[src/rtl/ucie_rdi_pkg.sv]
// Shared encodings for the RDI physical-layer responder.
// State-status and adapter request codes plus the FSM state type.
package ucie_rdi_pkg;

    localparam logic [3:0] STS_RESET     = 4'b0000;
    localparam logic [3:0] STS_ACTIVE    = 4'b0001;
    localparam logic [3:0] STS_LINKRESET = 4'b1001;
    localparam logic [3:0] STS_LINKERROR = 4'b1010;
    localparam logic [3:0] STS_RETRAIN   = 4'b1011;
    localparam logic [3:0] STS_DISABLED  = 4'b1100;

    localparam logic [3:0] REQ_NOP       = 4'b0000;
    localparam logic [3:0] REQ_ACTIVE    = 4'b0001;
    localparam logic [3:0] REQ_L1        = 4'b0100;
    localparam logic [3:0] REQ_LINKRESET = 4'b1001;
    localparam logic [3:0] REQ_RETRAIN   = 4'b1011;
    localparam logic [3:0] REQ_DISABLED  = 4'b1100;

    typedef enum logic [2:0] {
        ST_RESET,
        ST_TRAIN,
        ST_ACTIVE,
        ST_RETRAIN,
        ST_LINKRESET,
        ST_LINKERROR,
        ST_DISABLED
    } rdi_state_e;

    // TRAIN is invisible to the adapter and reports Reset.
    function automatic logic [3:0] state_sts(rdi_state_e s);
        logic [3:0] r;
        r = STS_RESET;
        case (s)
            ST_ACTIVE:    r = STS_ACTIVE;
            ST_RETRAIN:   r = STS_RETRAIN;
            ST_LINKRESET: r = STS_LINKRESET;
            ST_LINKERROR: r = STS_LINKERROR;
            ST_DISABLED:  r = STS_DISABLED;
            default:      r = STS_RESET;
        endcase
        return r;
    endfunction

endpackage

[src/rtl/ucie_rdi_if.sv]
// RDI signal bundle between adapter (master) and PHY side (slave).
// lp_* flow adapter to PHY, pl_* flow PHY to adapter.
interface ucie_rdi_if;

    logic [3:0] lp_state_req;
    logic       lp_linkerror;
    logic [3:0] pl_state_sts;
    logic       pl_inband_pres;
    logic [2:0] pl_speedmode;
    logic [2:0] pl_lnk_cfg;
    logic       pl_phyinrecenter;
    logic       pl_trainerror;
    logic       pl_error;

    modport master (
        output lp_state_req,
        output lp_linkerror,
        input  pl_state_sts,
        input  pl_inband_pres,
        input  pl_speedmode,
        input  pl_lnk_cfg,
        input  pl_phyinrecenter,
        input  pl_trainerror,
        input  pl_error
    );

    modport slave (
        input  lp_state_req,
        input  lp_linkerror,
        output pl_state_sts,
        output pl_inband_pres,
        output pl_speedmode,
        output pl_lnk_cfg,
        output pl_phyinrecenter,
        output pl_trainerror,
        output pl_error
    );

endinterface

[src/rtl/ucie_rdi_timer.sv]
// Loadable down-counter shared by TRAIN, RETRAIN and LINKRESET.
// Done flags the last counted cycle; it parks at zero, never wraps.
module ucie_rdi_timer #(
    parameter int W = 7
) (
    input  logic         i_clk,
    input  logic         i_rst,
    input  logic         i_load,
    input  logic [W-1:0] i_val,
    output logic         o_done
);

    logic [W-1:0] cnt;

    // Load has priority; otherwise count down and stop at zero.
    always_ff @(posedge i_clk) begin
        if (i_rst) begin
            cnt <= '0;
        end else if (i_load) begin
            cnt <= i_val;
        end else if (cnt != '0) begin
            cnt <= cnt - 1'b1;
        end
    end

    assign o_done = (cnt == W'(1)) && !i_load;

endmodule

[src/rtl/ucie_rdi_pl_responder.sv]
// RDI physical-layer-side state responder standing in for the PHY.
// Turns adapter requests and PHY events into registered pl_* status.
module ucie_rdi_pl_responder
    import ucie_rdi_pkg::*;
#(
    parameter int TRAIN_CYCLES   = 64,
    parameter int RETRAIN_CYCLES = 16
) (
    input  logic       i_clk,
    input  logic       i_rst,
    ucie_rdi_if.slave  rdi,
    input  logic       i_phy_start,
    input  logic       i_phy_train_fail,
    input  logic       i_phy_recenter,
    input  logic [2:0] i_cfg_speedmode,
    input  logic [2:0] i_cfg_lnk_cfg
);

    localparam int MAXC = (TRAIN_CYCLES > RETRAIN_CYCLES)
                        ? TRAIN_CYCLES : RETRAIN_CYCLES;
    localparam int TW = $clog2(MAXC + 1);
    localparam logic [TW-1:0] TRAIN_VAL = TW'(TRAIN_CYCLES);
    localparam logic [TW-1:0] RETR_VAL  = TW'(RETRAIN_CYCLES);

    rdi_state_e    state;
    rdi_state_e    state_n;
    logic          tmr_load;
    logic [TW-1:0] tmr_val;
    logic          tmr_done;

    logic [3:0] sts_q;
    logic       pres_q;
    logic [2:0] spd_q;
    logic [2:0] lnk_q;
    logic       rc_q;
    logic       terr_q;
    logic       err_q;

    logic [3:0] sts_n;
    logic       pres_n;
    logic [2:0] spd_n;
    logic [2:0] lnk_n;
    logic       rc_n;
    logic       terr_n;
    logic       err_n;

    logic [3:0] req;
    logic       lerr;

    assign req  = rdi.lp_state_req;
    assign lerr = rdi.lp_linkerror;

    ucie_rdi_timer #(.W(TW)) u_timer (
        .i_clk  (i_clk),
        .i_rst  (i_rst),
        .i_load (tmr_load),
        .i_val  (tmr_val),
        .o_done (tmr_done)
    );

    // State and output registers.
    always_ff @(posedge i_clk) begin
        if (i_rst) begin
            state  <= ST_RESET;
            sts_q  <= STS_RESET;
            pres_q <= 1'b0;
            spd_q  <= '0;
            lnk_q  <= '0;
            rc_q   <= 1'b0;
            terr_q <= 1'b0;
            err_q  <= 1'b0;
        end else begin
            state  <= state_n;
            sts_q  <= sts_n;
            pres_q <= pres_n;
            spd_q  <= spd_n;
            lnk_q  <= lnk_n;
            rc_q   <= rc_n;
            terr_q <= terr_n;
            err_q  <= err_n;
        end
    end

    // Next state; a link error outranks every other event.
    always_comb begin
        state_n  = state;
        tmr_load = 1'b0;
        tmr_val  = TRAIN_VAL;
        if (state != ST_LINKERROR && lerr) begin
            state_n = ST_LINKERROR;
        end else begin
            unique case (state)
                ST_RESET: begin
                    if (i_phy_start) begin
                        state_n  = ST_TRAIN;
                        tmr_load = 1'b1;
                    end else if (pres_q && req == REQ_ACTIVE) begin
                        state_n = ST_ACTIVE;
                    end
                end
                ST_TRAIN: begin
                    if (i_phy_train_fail) begin
                        state_n = ST_LINKERROR;
                    end else if (tmr_done) begin
                        state_n = ST_RESET;
                    end
                end
                ST_ACTIVE: begin
                    if (req == REQ_RETRAIN || i_phy_recenter) begin
                        state_n  = ST_RETRAIN;
                        tmr_load = 1'b1;
                        tmr_val  = RETR_VAL;
                    end else if (req == REQ_LINKRESET) begin
                        state_n  = ST_LINKRESET;
                        tmr_load = 1'b1;
                        tmr_val  = RETR_VAL;
                    end else if (req == REQ_DISABLED) begin
                        state_n = ST_DISABLED;
                    end
                end
                ST_RETRAIN: begin
                    if (!rc_q && req == REQ_ACTIVE) begin
                        state_n = ST_ACTIVE;
                    end
                end
                ST_LINKRESET: begin
                    if (tmr_done) begin
                        state_n = ST_RESET;
                    end
                end
                ST_DISABLED: begin
                    if (i_phy_start) begin
                        state_n  = ST_TRAIN;
                        tmr_load = 1'b1;
                    end
                end
                ST_LINKERROR: begin
                    if (!lerr && req == REQ_ACTIVE) begin
                        state_n = ST_RESET;
                    end
                end
                default: state_n = ST_RESET;
            endcase
        end
    end

    // Next output values, derived from the transition being taken.
    always_comb begin
        sts_n  = state_sts(state_n);
        pres_n = pres_q;
        spd_n  = spd_q;
        lnk_n  = lnk_q;
        rc_n   = rc_q;
        terr_n = 1'b0;
        err_n  = 1'b0;
        if (state == ST_TRAIN && state_n == ST_RESET) begin
            pres_n = 1'b1;
            spd_n  = i_cfg_speedmode;
            lnk_n  = i_cfg_lnk_cfg;
        end
        if (state == ST_LINKRESET && state_n == ST_RESET) begin
            pres_n = 1'b0;
        end
        if (state == ST_DISABLED && state_n == ST_TRAIN) begin
            pres_n = 1'b0;
        end
        if (state_n == ST_LINKERROR) begin
            pres_n = 1'b0;
            err_n  = (state != ST_LINKERROR);
        end
        if (state == ST_TRAIN && !lerr && i_phy_train_fail) begin
            terr_n = 1'b1;
        end
        if (state_n != ST_RETRAIN) begin
            rc_n = 1'b0;
        end else if (state != ST_RETRAIN) begin
            rc_n = 1'b1;
        end else if (tmr_done) begin
            rc_n = 1'b0;
        end
    end

    assign rdi.pl_state_sts     = sts_q;
    assign rdi.pl_inband_pres   = pres_q;
    assign rdi.pl_speedmode     = spd_q;
    assign rdi.pl_lnk_cfg       = lnk_q;
    assign rdi.pl_phyinrecenter = rc_q;
    assign rdi.pl_trainerror    = terr_q;
    assign rdi.pl_error         = err_q;

endmodule

[src/flat_wrapper.sv]
// flat-port wrapper written by rule: the top's interface ports become plain ports
module ucie_rdi_pl_responder_flat import ucie_rdi_pkg::*;
#(
    parameter int TRAIN_CYCLES   = 64,
    parameter int RETRAIN_CYCLES = 16
)
  (i_clk, i_rst, i_phy_start, i_phy_train_fail, i_phy_recenter, i_cfg_speedmode, i_cfg_lnk_cfg, rdi_lp_state_req, rdi_lp_linkerror, rdi_pl_state_sts, rdi_pl_inband_pres, rdi_pl_speedmode, rdi_pl_lnk_cfg, rdi_pl_phyinrecenter, rdi_pl_trainerror, rdi_pl_error);
  ucie_rdi_if rdi_i ();
  input  logic i_clk;
  input  logic i_rst;
  input  logic i_phy_start;
  input  logic i_phy_train_fail;
  input  logic i_phy_recenter;
  input  logic [2:0] i_cfg_speedmode;
  input  logic [2:0] i_cfg_lnk_cfg;
  input wire logic [$bits(rdi_i.lp_state_req)-1:0] rdi_lp_state_req;
  input wire logic [$bits(rdi_i.lp_linkerror)-1:0] rdi_lp_linkerror;
  output wire logic [$bits(rdi_i.pl_state_sts)-1:0] rdi_pl_state_sts;
  output wire logic [$bits(rdi_i.pl_inband_pres)-1:0] rdi_pl_inband_pres;
  output wire logic [$bits(rdi_i.pl_speedmode)-1:0] rdi_pl_speedmode;
  output wire logic [$bits(rdi_i.pl_lnk_cfg)-1:0] rdi_pl_lnk_cfg;
  output wire logic [$bits(rdi_i.pl_phyinrecenter)-1:0] rdi_pl_phyinrecenter;
  output wire logic [$bits(rdi_i.pl_trainerror)-1:0] rdi_pl_trainerror;
  output wire logic [$bits(rdi_i.pl_error)-1:0] rdi_pl_error;
  assign rdi_i.lp_state_req = rdi_lp_state_req;
  assign rdi_i.lp_linkerror = rdi_lp_linkerror;
  assign rdi_pl_state_sts = rdi_i.pl_state_sts;
  assign rdi_pl_inband_pres = rdi_i.pl_inband_pres;
  assign rdi_pl_speedmode = rdi_i.pl_speedmode;
  assign rdi_pl_lnk_cfg = rdi_i.pl_lnk_cfg;
  assign rdi_pl_phyinrecenter = rdi_i.pl_phyinrecenter;
  assign rdi_pl_trainerror = rdi_i.pl_trainerror;
  assign rdi_pl_error = rdi_i.pl_error;
  ucie_rdi_pl_responder #(.TRAIN_CYCLES(TRAIN_CYCLES), .RETRAIN_CYCLES(RETRAIN_CYCLES)) u_core (.i_clk(i_clk), .i_rst(i_rst), .rdi(rdi_i), .i_phy_start(i_phy_start), .i_phy_train_fail(i_phy_train_fail), .i_phy_recenter(i_phy_recenter), .i_cfg_speedmode(i_cfg_speedmode), .i_cfg_lnk_cfg(i_cfg_lnk_cfg));
endmodule
[config.mk]
export PLATFORM = asap7
export DESIGN_NAME = ucie_rdi_pl_responder_flat
export DESIGN_NICKNAME = d
export VERILOG_FILES = /design/src/rtl/ucie_rdi_pkg.sv /design/src/rtl/ucie_rdi_if.sv /design/src/rtl/ucie_rdi_timer.sv /design/src/rtl/ucie_rdi_pl_responder.sv /design/src/flat_wrapper.sv
export SDC_FILE = /design/constraint.sdc
export NUM_CORES = 1
export LEC_CHECK = 0
export BUFFER_PORTS_ARGS = -buffer_cell BUFx2_ASAP7_75t_R
export CORE_MARGIN = 2.5
export CORE_UTILIZATION = 52
export CORNER = TC
export CTS_BUF_LIST = BUFx16f_ASAP7_75t_R
export CTS_CLUSTER_DIAMETER = 25
export DETAILED_ROUTE_END_ITERATION = 7
export PLACE_DENSITY = 0.88
export SYNTH_ARGS = -nofsm -noshare
export SYNTH_HDL_FRONTEND = slang
export SYNTH_HIERARCHICAL = 1
export SYNTH_MINIMUM_KEEP_SIZE = 0
export SYNTH_SLANG_ARGS = --single-unit
[constraint.sdc]
# times in ps, capacitances in fF
create_clock -name i_clk -period 600 [get_ports i_clk]
set_input_delay 120 -clock i_clk [delete_from_list [all_inputs] [get_ports i_clk]]
set_output_delay 120 -clock i_clk [all_outputs]
set_load 1 [all_outputs]
# Word-level counts from Yosys, hierarchy flattened
# Cells that the tools add are included.
# op_classes
add_sub_neg,1
n_mul,0
div,0
magnitude_cmp,0
n_eq_ne,20
n_shift,0
n_mux,27
bitwise,1
reduce_logical,23
# op_table
op,n
7-bit 2-to-1 mux,6
3-bit 2-to-1 mux,11
3-bit case mux with 7 select lines,1
4-bit case mux with 5 select lines,1
"3-bit == test, second input constant",6
"3-bit by 2-bit == test with 1-bit output, second input constant",4
"4-bit == test, second input constant",3
1-bit logical AND,10
"7-bit by 1-bit == test with 1-bit output, second input constant",1
1-bit 2-to-1 mux,7
7-bit nonzero test,1
"7-bit by 1-bit subtractor with 7-bit output, second input constant",1
"3-bit by 1-bit == test with 1-bit output, second input constant",2
3-bit zero test,2
"3-bit by 2-bit != test with 1-bit output, second input constant",2
2-bit OR reduction,3
"4-bit by 1-bit == test with 1-bit output, second input constant",1
2-bit nonzero test,2
4-bit OR reduction,1
1-bit zero test,3
"3-bit != test, second input constant",1
1-bit case mux with 2 select lines,1
1-bit logical OR,1
1-bit NOT,1
# totals
ff_bits,24
latchBits,0
ram_bits,0
mem_bits_ro,0
in_bits,16
output_inout_bits,14
mem_count,0

# Longest topological paths before layout
# Gate-level depths: netlist of the first run.
# logic_depth
depth_word,14
mapped_depth,16
ltp_nobuf,15

# Modules after synthesis
# The synthesis of the first run kept the hierarchy.
# by_module_without_submodules
module,n_inst,cells_each,area_each_um2,seq_area_each_um2
ucie_rdi_pl_responder,1,122,13.866,4.957
ucie_rdi_timer,1,49,6.561,2.041

# Worst setup path after synthesis of the first run
# Ideal clock, no wire load.
# synth_timing
kind,input to register
from,input port rdi_lp_state_req[2]
to,register u_core.pres_q (netlist: u_core/rdi.pl_inband_pres)
setup_ps,20.5
t_arrival_ps,474.8
required_ps,579.5
setup_slack_ps,104.7
stages,16
path_buffers,1
cell_sequence,INVx1 > AND3x1 > NOR2x1 > OR4x1 > INVx1 > OA21x2 > INVx1 > AND5x1 > INVx1 > OA211x2 > OR2x2 > AO32x1 > OR4x1 > BUFx6f > OAI21x1 > AND4x2
# synth_via
elab_chain_len,14
# synth_rtl
element,line_no,text
"start, declared",flat_wrapper.sv:16,input wire logic [$bits(rdi_i.lp_state_req)-1:0] rdi_lp_state_req;
4-bit == test (on tied branches),"ucie_rdi_pl_responder.sv:113, ucie_rdi_pl_responder.sv:109",
1-bit 2-to-1 mux or 1-bit logical OR (tied branches),"ucie_rdi_pl_responder.sv:113, ucie_rdi_pl_responder.sv:109",
1-bit 2-to-1 mux *,ucie_rdi_pl_responder.sv:109,if (req == REQ_RETRAIN || i_phy_recenter) begin
1-bit case mux with 2 select lines *,ucie_rdi_pl_responder.sv:92,unique case (state)
1-bit 2-to-1 mux *,ucie_rdi_pl_responder.sv:89,if (state != ST_LINKERROR && lerr) begin
named net u_core.tmr_load,ucie_rdi_pl_responder.sv:27,logic tmr_load;
1-bit zero test *,ucie_rdi_timer.sv:26,assign o_done = (cnt == W'(1)) && !i_load;
1-bit logical AND *,ucie_rdi_timer.sv:26,
named net u_core.tmr_done,ucie_rdi_pl_responder.sv:29,logic tmr_done;
3-bit 2-to-1 mux *,"ucie_rdi_pl_responder.sv:104, ucie_rdi_pl_responder.sv:127",
3-bit 2-to-1 mux,ucie_rdi_pl_responder.sv:102,if (i_phy_train_fail) begin
3-bit case mux with 7 select lines *,ucie_rdi_pl_responder.sv:92,
3-bit 2-to-1 mux *,ucie_rdi_pl_responder.sv:89,
3-bit by 1-bit == test with 1-bit output or 3-bit zero test (tied branches),"ucie_rdi_pl_responder.sv:164, ucie_rdi_pl_responder.sv:156, ucie_rdi_pl_responder.sv:161",
1-bit logical AND (on tied branches),"ucie_rdi_pl_responder.sv:164, ucie_rdi_pl_responder.sv:161",
4-bit OR reduction (no line),-,
"end signal, assigned",ucie_rdi_pl_responder.sv:75,pres_q <= pres_n;
"end, declared",ucie_rdi_pl_responder.sv:32,logic pres_q;
# Mark *: on every way through the listed nets, which the timed path passes. The rest lies on a longest branch.
# A chain may end at the register's enable or synchronous reset.

# Final worst setup path of the first run
# layout_timing
from,input port rdi_lp_state_req[2]
to,register u_core.sts_q[0] (netlist: u_core/rdi.pl_state_sts[0])
# layout_via
elab_chain_len,13
# layout_rtl
element,line_no,text
4-bit == test (on tied branches),"ucie_rdi_pl_responder.sv:113, ucie_rdi_pl_responder.sv:109",
1-bit 2-to-1 mux or 1-bit logical OR (tied branches),"ucie_rdi_pl_responder.sv:113, ucie_rdi_pl_responder.sv:109",
1-bit 2-to-1 mux *,ucie_rdi_pl_responder.sv:109,
1-bit case mux with 2 select lines *,ucie_rdi_pl_responder.sv:92,
1-bit 2-to-1 mux *,ucie_rdi_pl_responder.sv:89,
named net u_core.tmr_load,ucie_rdi_pl_responder.sv:27,
1-bit zero test *,ucie_rdi_timer.sv:26,
1-bit logical AND *,ucie_rdi_timer.sv:26,
named net u_core.tmr_done,ucie_rdi_pl_responder.sv:29,
3-bit 2-to-1 mux *,"ucie_rdi_pl_responder.sv:104, ucie_rdi_pl_responder.sv:127",
3-bit 2-to-1 mux,ucie_rdi_pl_responder.sv:102,
3-bit case mux with 7 select lines *,ucie_rdi_pl_responder.sv:92,
3-bit 2-to-1 mux *,ucie_rdi_pl_responder.sv:89,
3-bit == test or 3-bit by 2-bit == test with 1-bit output (tied branches),ucie_rdi_pkg.sv:33,case (s)
4-bit case mux with 5 select lines *,ucie_rdi_pkg.sv:33,
"end signal, assigned",ucie_rdi_pl_responder.sv:74,sts_q <= sts_n;
"end, declared",ucie_rdi_pl_responder.sv:31,logic [3:0] sts_q;
# Marks and branches as above.

==> results of run 1 <==
-- layer usage --
layer	track usage [%]	vias up
M7	0	-
M6	0	0
M5	1.54	0
M4	1.96	10
M3	6.50	87
M2	8.97	783
M1	-	638
-- final cells by class --
class	instances	area [sq um]	area share, %
multi-input combinational	105	11.1	45.5
sequential	24	7.00	28.7
timing repair buffer	31	2.29	9.39
inverter	33	1.49	6.10
tap	44	1.28	5.26
clock buffer	3	0.962	3.95
tie	5	0.219	0.897
clock inverter	1	0.0583	0.239
-- power breakdown --
group	switching, uW	total (uW)	internal [uW]
Combinational	26.5	60.0	33.5
Sequential	11.8	72.2	60.4
Clock	17.2	52.3	35.1
Total	55.6	185	129
-- worst min-delay path by stage --
stage,startpoint,endpoint,slack (ps),cells after the start
final,u_core/rdi.pl_inband_pres,u_core/rdi.pl_inband_pres,73,2
after global routing,u_core/rdi.pl_inband_pres,u_core/rdi.pl_inband_pres,75,2
after floorplan,u_core/rdi.pl_inband_pres,u_core/rdi.pl_inband_pres,68,2
after global placement,u_core/rdi.pl_inband_pres,u_core/rdi.pl_inband_pres,73,2
after detailed placement,u_core/rdi.pl_inband_pres,u_core/rdi.pl_inband_pres,73,2
after CTS,u_core/rdi.pl_inband_pres,u_core/rdi.pl_inband_pres,73,2
-- cell families after synthesis --
logic type	synth area share [%]
xor gates and xnor gates	2.36
other	0.214
DFF	34.3
AOI/OAI and AO/OA	20.2
and+or+nand+nor	31.7
buffers and inverters	11.3
-- registers in the layout, indices dropped and copies added, names as in the netlist --
register,flops
u_core/rdi.pl_state_sts,4
u_core/rdi.pl_error,1
u_core/state,3
u_core/rdi.pl_phyinrecenter,1
u_core/rdi.pl_trainerror,1
u_core/rdi.pl_lnk_cfg,3
u_core/rdi.pl_speedmode,3
u_core/u_timer/cnt,7
u_core/rdi.pl_inband_pres,1
-- cell usage in the layout, fill, tap and decap left out, types with 7 or more instances in the layout --
cell and n:
INVx1 30, BUFx2 29, DFFHQNx1 24, NAND2x1 13
OA211x2 10, AND3x1 9, OR3x1 8, OA21x2 7
AO21x1 7, AND2x2 7
-- metrics by stage --
stage | utilization, % | setup slack, ps | hold slack (ps)
after global routing | 66.1 | 92.8 | 75.1
after CTS | 66.1 | 105 | 73.0
after detailed placement | 63.3 | 62.0 | 72.9
final | 66.1 | 105 | 73.0
after global placement | 63.3 | 69.1 | 73.1
after floorplan | - | 105 | 67.8
-- critical path, delay by kind of cell --
| kind | cells | cell delay, ps |
|---|---|---|
| simple gates | 7 | 218 |
| compound gates | 4 | 99 |
| buf+inv | 5 | 80 |
==> flow_summary_export.csv, run 1 <==
group,metric,value,unit
detailed_routing,top_layer,"M5",
cts,clk_latency,37,ps
synthesis,yosysSeqAreaShare,34.3,%
cts,cts_root_buffer,"BUFx16f",
min_path,hold_class,"flop to flop",
placed_design,finalWeightedCongestion,0.517,
worst_setup_path,crit_top_cell,"INVx1",
synthesis,synthDistinctLibCells,35,
worst_setup_path,endpoint_kind,"flop",
detailed_routing,first_pass_iters,3,
final_layout,nNetsFinal,219,
cts,cts_buffers,3,
floorplanning,die-area,127,sq um
run,maxCapViolCount,0,
global_route,grt_pass1_vias,1345,
global_route,grt_overflow,0,
synthesis,synth-main-ff-cell,"DFFHQNx1",
final_layout,drive_above_1_share,37.6,%
sta,maxSlewViolCount,0,
detailed_routing,ant_nets,0,
worst_setup_path,slowest_stage,"OR4x1",
detailed_routing,wl,401,um
final_layout,fillers,209,
placed_design,dp_cells,242,
detailed_routing,wl_m2,160,um
synthesis,synth.most_common_cell,"INVx1",
worst_setup_path,cp.required,624,ps
synthesis,synth_commonest_cells,"INVx1 (30), DFFHQNx1 (24), NAND2x1 (13)",
cts,postCtsSetupBuffers,0,
power,ir_drop,0.00234,V
cts,clock_sinks,24,
final_layout,final_cells,246,
worst_setup_path,worstRegToRegCells,13,
synthesis,synth_top_area_cell,"DFFHQNx1",
worst_setup_path,max_stage_delay,60,ps
floorplanning,die_w,11.3,um
status,status,"finished clean",
worst_setup_path,reg2reg_to,"u_core/rdi.pl_state_sts[0]",
power,leakage,0.0210,uW
worst_setup_path,cp_data_arrival_time,519,ps
cts,cts_tree,"built",
power,p_per_area,7570,nW/um^2
sta,relSlewSlack,64.8,%
worst_setup_path,crit_end,"u_core/rdi.pl_state_sts[0]",
sta,rsz0062_at_grt,"no",
detailed_routing,dr_wl_m4,55,um
cts,cts_buffer_depth,2,
global_route,grt_max_degree,14,
worst_setup_path,regToRegStartpoint,"u_core/state[2]",
placed_design,dp_hpwl,321,um
synthesis,synth_top_area_share,34.3,%
sta,finClkSkew,1.85,ps
sta,finalHoldViolCount,0,
cts,htreeDepth,1,
sta,timing.final.crit_period,495,ps
floorplanning,die_y,11.3,um
final_layout,area_growth,19.3,%
worst_setup_path,r2r_slack,126,ps
detailed_routing,vias,1518,
synthesis,synthTopCellsByArea,"DFFHQNx1 (34%), INVx1 (6.4%), OA211x2 (5.7%), NAND2x1 (5.6%), AND3x1 (3.9%)",
final_layout,antenna_cells,0,
detailed_routing,via_per_inst,6.17,
synthesis,synthArstFlopShare,0,%
detailed_routing,wl_per_cell,1.63,um
sta,tightest_slew,113,ps
placed_design,io_buffers,29,
synthesis,syn_area_per_cell,0.119,sq um
worst_setup_path,worstPathMaxFanout,7,
detailed_routing,dr_wl_m3,171,um
cts,path_clk_slew,11,ps
floorplanning,core_area,36.9,sq um
worst_setup_path,crit_start,"rdi_lp_state_req[2]",
floorplanning,ios,30,
worst_setup_path,start_kind,"primary input",
cts,postCtsResizedCells,0,
sta,tns,0,ps
sta,timing.final.crit_share,82.6,%
power,power.total,185,uW
synthesis,syn_area,20.4,sq um
synthesis,synth_warnings,34,
global_route,grt_use_total,3.86,%
synthesis,ys_seq_elements,24,
floorplanning,num_rows,22,
detailed_routing,drt-initial-drc-count,56,
worst_setup_path,crit_chain,"BUFx2, INVx1, AND3x1, NOR2x1, OR4x1, INVx1, OA21x2, INVx1, AND5x1, INVx1, OA211x2, OR2x2, AO32x1, OR4x1, OR3x1, AOI21x1",
synthesis,syn_inst,171,
placed_design,place_area,23.4,sq um
final_layout,final_area,24.4,sq um
sta,finalSetupViolCount,0,
worst_setup_path,critPathKind,"primary input to flop",
detailed_routing,drc,0,
global_route,grt_pass1_wl,636,um
cts,hold_buffers,0,
sta,clock.fmax,2.02,GHz
floorplanning,initial_utilization,55.4,%
Note: power is estimated with default switching activity, not from simulation.
==> run 2: changes to the inputs <==
--- a/config.mk
+++ b/config.mk
@@ -5,6 +5,7 @@
 export SDC_FILE = /design/constraint.sdc
 export NUM_CORES = 1
 export LEC_CHECK = 0
+export ABC_AREA = 1
 export BUFFER_PORTS_ARGS = -buffer_cell BUFx2_ASAP7_75t_R
 export CORE_MARGIN = 2.5
 export CORE_UTILIZATION = 52
==> constraint.sdc (replaced) <==
# times in ps, capacitances in fF
create_clock -name i_clk -period 430 [get_ports i_clk]
set_input_delay 86 -clock i_clk [delete_from_list [all_inputs] [get_ports i_clk]]
set_output_delay 86 -clock i_clk [all_outputs]
set_load 1 [all_outputs]
==> run 2 against run 1 <==
Net effect:
- count of clock-buffer cells in the layout did not move
- die area is 21% higher
- critical path depth up 4
- synthesized cell count grew 32%
- global-route usage grew 0.37 points
- sequential cell count unchanged
- critical path type is now flop to flop
==> flow_summary_export.csv, run 2 <==
group,metric,value,unit
sta,tns,0,ps
run,maxCapViolCount,0,
power,pwr-share-seq,30.2,%
worst_setup_path,regToRegStartpoint,"u_core/state[1]",
sta,fin_ws,0.714,ps
synthesis,synthAdderAreaFrac,0,%
floorplanning,die_y,12.4,um
final_layout,antenna_cells,0,
placed_design,post-place-ws,-25.8,ps
worst_setup_path,cp.required,461,ps
final_layout,register_area,7.03,sq um
global_route,grt_pass1_vias,1816,
worst_setup_path,start_kind,"flop",
cts,hold_buffers,0,
final_layout,nNetsFinal,314,
sta,timing.final.crit_share,99.8,%
power,p_per_area,8680,nW/um^2
cts,cts_tree,"built",
power,power.total,320,uW
synthesis,synth_top_area_cell,"DFFHQNx1",
final_layout,largest_reg_flops,7,
min_path,hold_class,"flop to flop",
synthesis,synth-compound-area-share,19.1,%
sta,tightest_slew,147,ps
placed_design,dp_hpwl,438,um
worst_setup_path,critPathKind,"flop to flop",
synthesis,synthArstFlopShare,0,%
final_layout,top_register,"u_core/u_timer/cnt",
floorplanning,ios,30,
sta,rsz0062_at_grt,"yes",
power,leakage,0.0339,uW
worst_setup_path,crit_end,"u_core/rdi.pl_lnk_cfg[0]",
floorplanning,core_area,51.2,sq um
global_route,grt_max_degree,15,
sta,finalHoldViolCount,0,
cts,cts_buffers,3,
global_route,grt_pass1_wl,846,um
placed_design,io_buffers,29,
synthesis,synthDistinctLibCells,32,
cts,cts_buffer_depth,2,
detailed_routing,dr_wl_m4,43,um
detailed_routing,drc,0,
final_layout,area_growth,30.2,%
detailed_routing,wl_m2,228,um
synthesis,synth_warnings,34,
final_layout,multiInputGateArea,19.1,sq um
cts,clk_latency,38,ps
sta,clock.fmax,2.33,GHz
power,switching_share,38.5,%
detailed_routing,vias,2002,
worst_setup_path,crit_start,"u_core/state[1]",
final_layout,drive_above_1_share,46.5,%
global_route,grt_overflow,0,
detailed_routing,first_pass_iters,4,
detailed_routing,wl,572,um
sta,maxSlewViolCount,0,
cts,cts_root_buffer,"BUFx16f",
synthesis,synth-xor-area-share,1.13,%
power,power_frac_comb,46.7,%
synthesis,synth-main-ff-cell,"DFFHQNx1",
synthesis,synth_top_area_share,24.7,%
synthesis,synthTopCellsByArea,"DFFHQNx1 (25%), AOI21x1 (10%), NAND2x2 (6.7%), OAI21x1 (6.6%), NAND3x1 (6.2%)",
floorplanning,die-area,153,sq um
power,power_frac_clock,23.1,%
synthesis,synth.most_common_cell,"INVx1",
status,status,"finished clean",
power,p_sw,123,uW
sta,finClkSkew,2.63,ps
floorplanning,num_rows,26,
synthesis,synth_comb_area_leader,"simple AND/OR/NAND/NOR gates",
synthesis,syn_area_per_cell,0.125,sq um
worst_setup_path,r2r_slack,0.7,ps
floorplanning,initial_utilization,55.4,%
cts,htreeDepth,1,
sta,finalSetupViolCount,0,
worst_setup_path,worstRegToRegCells,20,
synthesis,synth_commonest_cells,"INVx1 (34), AOI21x1 (25), DFFHQNx1 (24)",
detailed_routing,ant_nets,0,
power,p_int,197,uW
floorplanning,die_w,12.4,um
global_route,grt_use_total,4.23,%
worst_setup_path,endpoint_kind,"flop",
final_layout,final_cell_mix,"INVx1 (32), BUFx3 (32), BUFx2 (29), AOI21x1 (25), DFFHQNx1 (22)",
placed_design,finalWeightedCongestion,0.508,
detailed_routing,dr_wl_m3,283,um
synthesis,yosys.area_share.simple,45.1,%
synthesis,syn_area,28.3,sq um
worst_setup_path,reg2reg_to,"u_core/rdi.pl_lnk_cfg[0]",
final_layout,fillers,236,
detailed_routing,via_per_inst,5.74,
sta,timing.final.crit_period,429,ps
cts,path_clk_slew,13,ps
synthesis,ys_seq_elements,24,
worst_setup_path,worstPathMaxFanout,5,
power,ir_drop,0.00242,V
detailed_routing,drt-initial-drc-count,22,
synthesis,syn_inst,226,
sta,relSlewSlack,54.1,%
detailed_routing,wl_per_cell,1.64,um
synthesis,yosysSeqAreaShare,24.7,%
worst_setup_path,cp_data_arrival_time,460,ps
cts,clock_sinks,24,
[run 2: timing repair]
item | CTS | global route
setup endpoints to repair | 7 | 11
pin swaps | 0 | 16
gates resized for setup | 1 | 6
setup buffers | 2 | 11
[run 2: critical path, stage by stage, from the launching register on]
cell,delay [ps]
DFFHQNx2,75
INVx8,13
NAND2x2,12
NOR2x2,16
INVx4,8
OR3x1,29
INVx1,14
OA21x2,29
INVx4,10
NAND2x2,12
NOR2x2,12
AND4x2,22
INVx3,12
NAND2x2,12
NAND2x1,14
NOR2x1,15
NAND3x1,23
NOR3x2,26
BUFx6f,30
NAND3x2,18
AOI21x1,15
[run 2: layout make-up]
| class | instances | area share, % |
|---|---|---|
| Multi-Input combinational cell | 154 | 51.8 |
| Sequential cell | 24 | 19.1 |
| Timing Repair Buffer | 66 | 15.3 |
| Inverter | 44 | 6.37 |
| Tap cell | 52 | 4.11 |
| Clock buffer | 3 | 2.61 |
| Tie cell | 5 | 0.593 |
| Clock inverter | 1 | 0.198 |
[run 2: worst min path at each step]
| stage | startpoint | end | slack (ps) | cells after the start |
|---|---|---|---|---|
| after CTS | u_core/rdi.pl_speedmode[1] | u_core/rdi.pl_speedmode[1] | 64 | 3 |
| final | u_core/rdi.pl_lnk_cfg[2] | u_core/rdi.pl_lnk_cfg[2] | 64 | 3 |
| after detailed placement | u_core/rdi.pl_speedmode[1] | u_core/rdi.pl_speedmode[1] | 63 | 3 |
| after floorplan | u_core/rdi.pl_lnk_cfg[0] | u_core/rdi.pl_lnk_cfg[0] | 65 | 3 |
| after global routing | u_core/rdi.pl_speedmode[2] | u_core/rdi.pl_speedmode[2] | 67 | 3 |
| after global placement | u_core/rdi.pl_lnk_cfg[2] | u_core/rdi.pl_lnk_cfg[2] | 63 | 3 |
[run 2: stage by stage]
step	cells	hold slack [ps]	cell area [sq um]	utilization (%)
final	349	63.9	36.9	72.1
after global routing	349	66.8	36.9	72.1
after CTS	338	63.7	35.3	68.9
after detailed placement	332	63.5	34.0	66.5
after global placement	332	62.9	34.0	66.5
after floorplan	230	65.3	28.5	-
[run 2: metal layers]
metal  global-route usage (%)  share of wire (%)
M6                          0                  0
M4                       1.20                7.5
M7                          0                  0
M5                       1.58                3.0
M2                       9.36                 40
M3                       8.33                 49
[run 2: cell families after synthesis]
family          after synthesis
compound gates               48
xor+xnor                      2
buf+inv                      47
flops                        24
other cells                   1
simple gates                104
[run 2: power groups by stage]
stage / logic (uW) / registers [uW] / clock network (uW)
6_report: 149 / 96.7 / 74.0
5_1_grt: 156 / 97.4 / 76.5
4_1_cts: 141 / 96.6 / 74.5
3_5_place_dp: 141 / 98.3 / 0
3_3_place_gp: 139 / 98.1 / 0
2_1_floorplan: 113 / 97.7 / 0
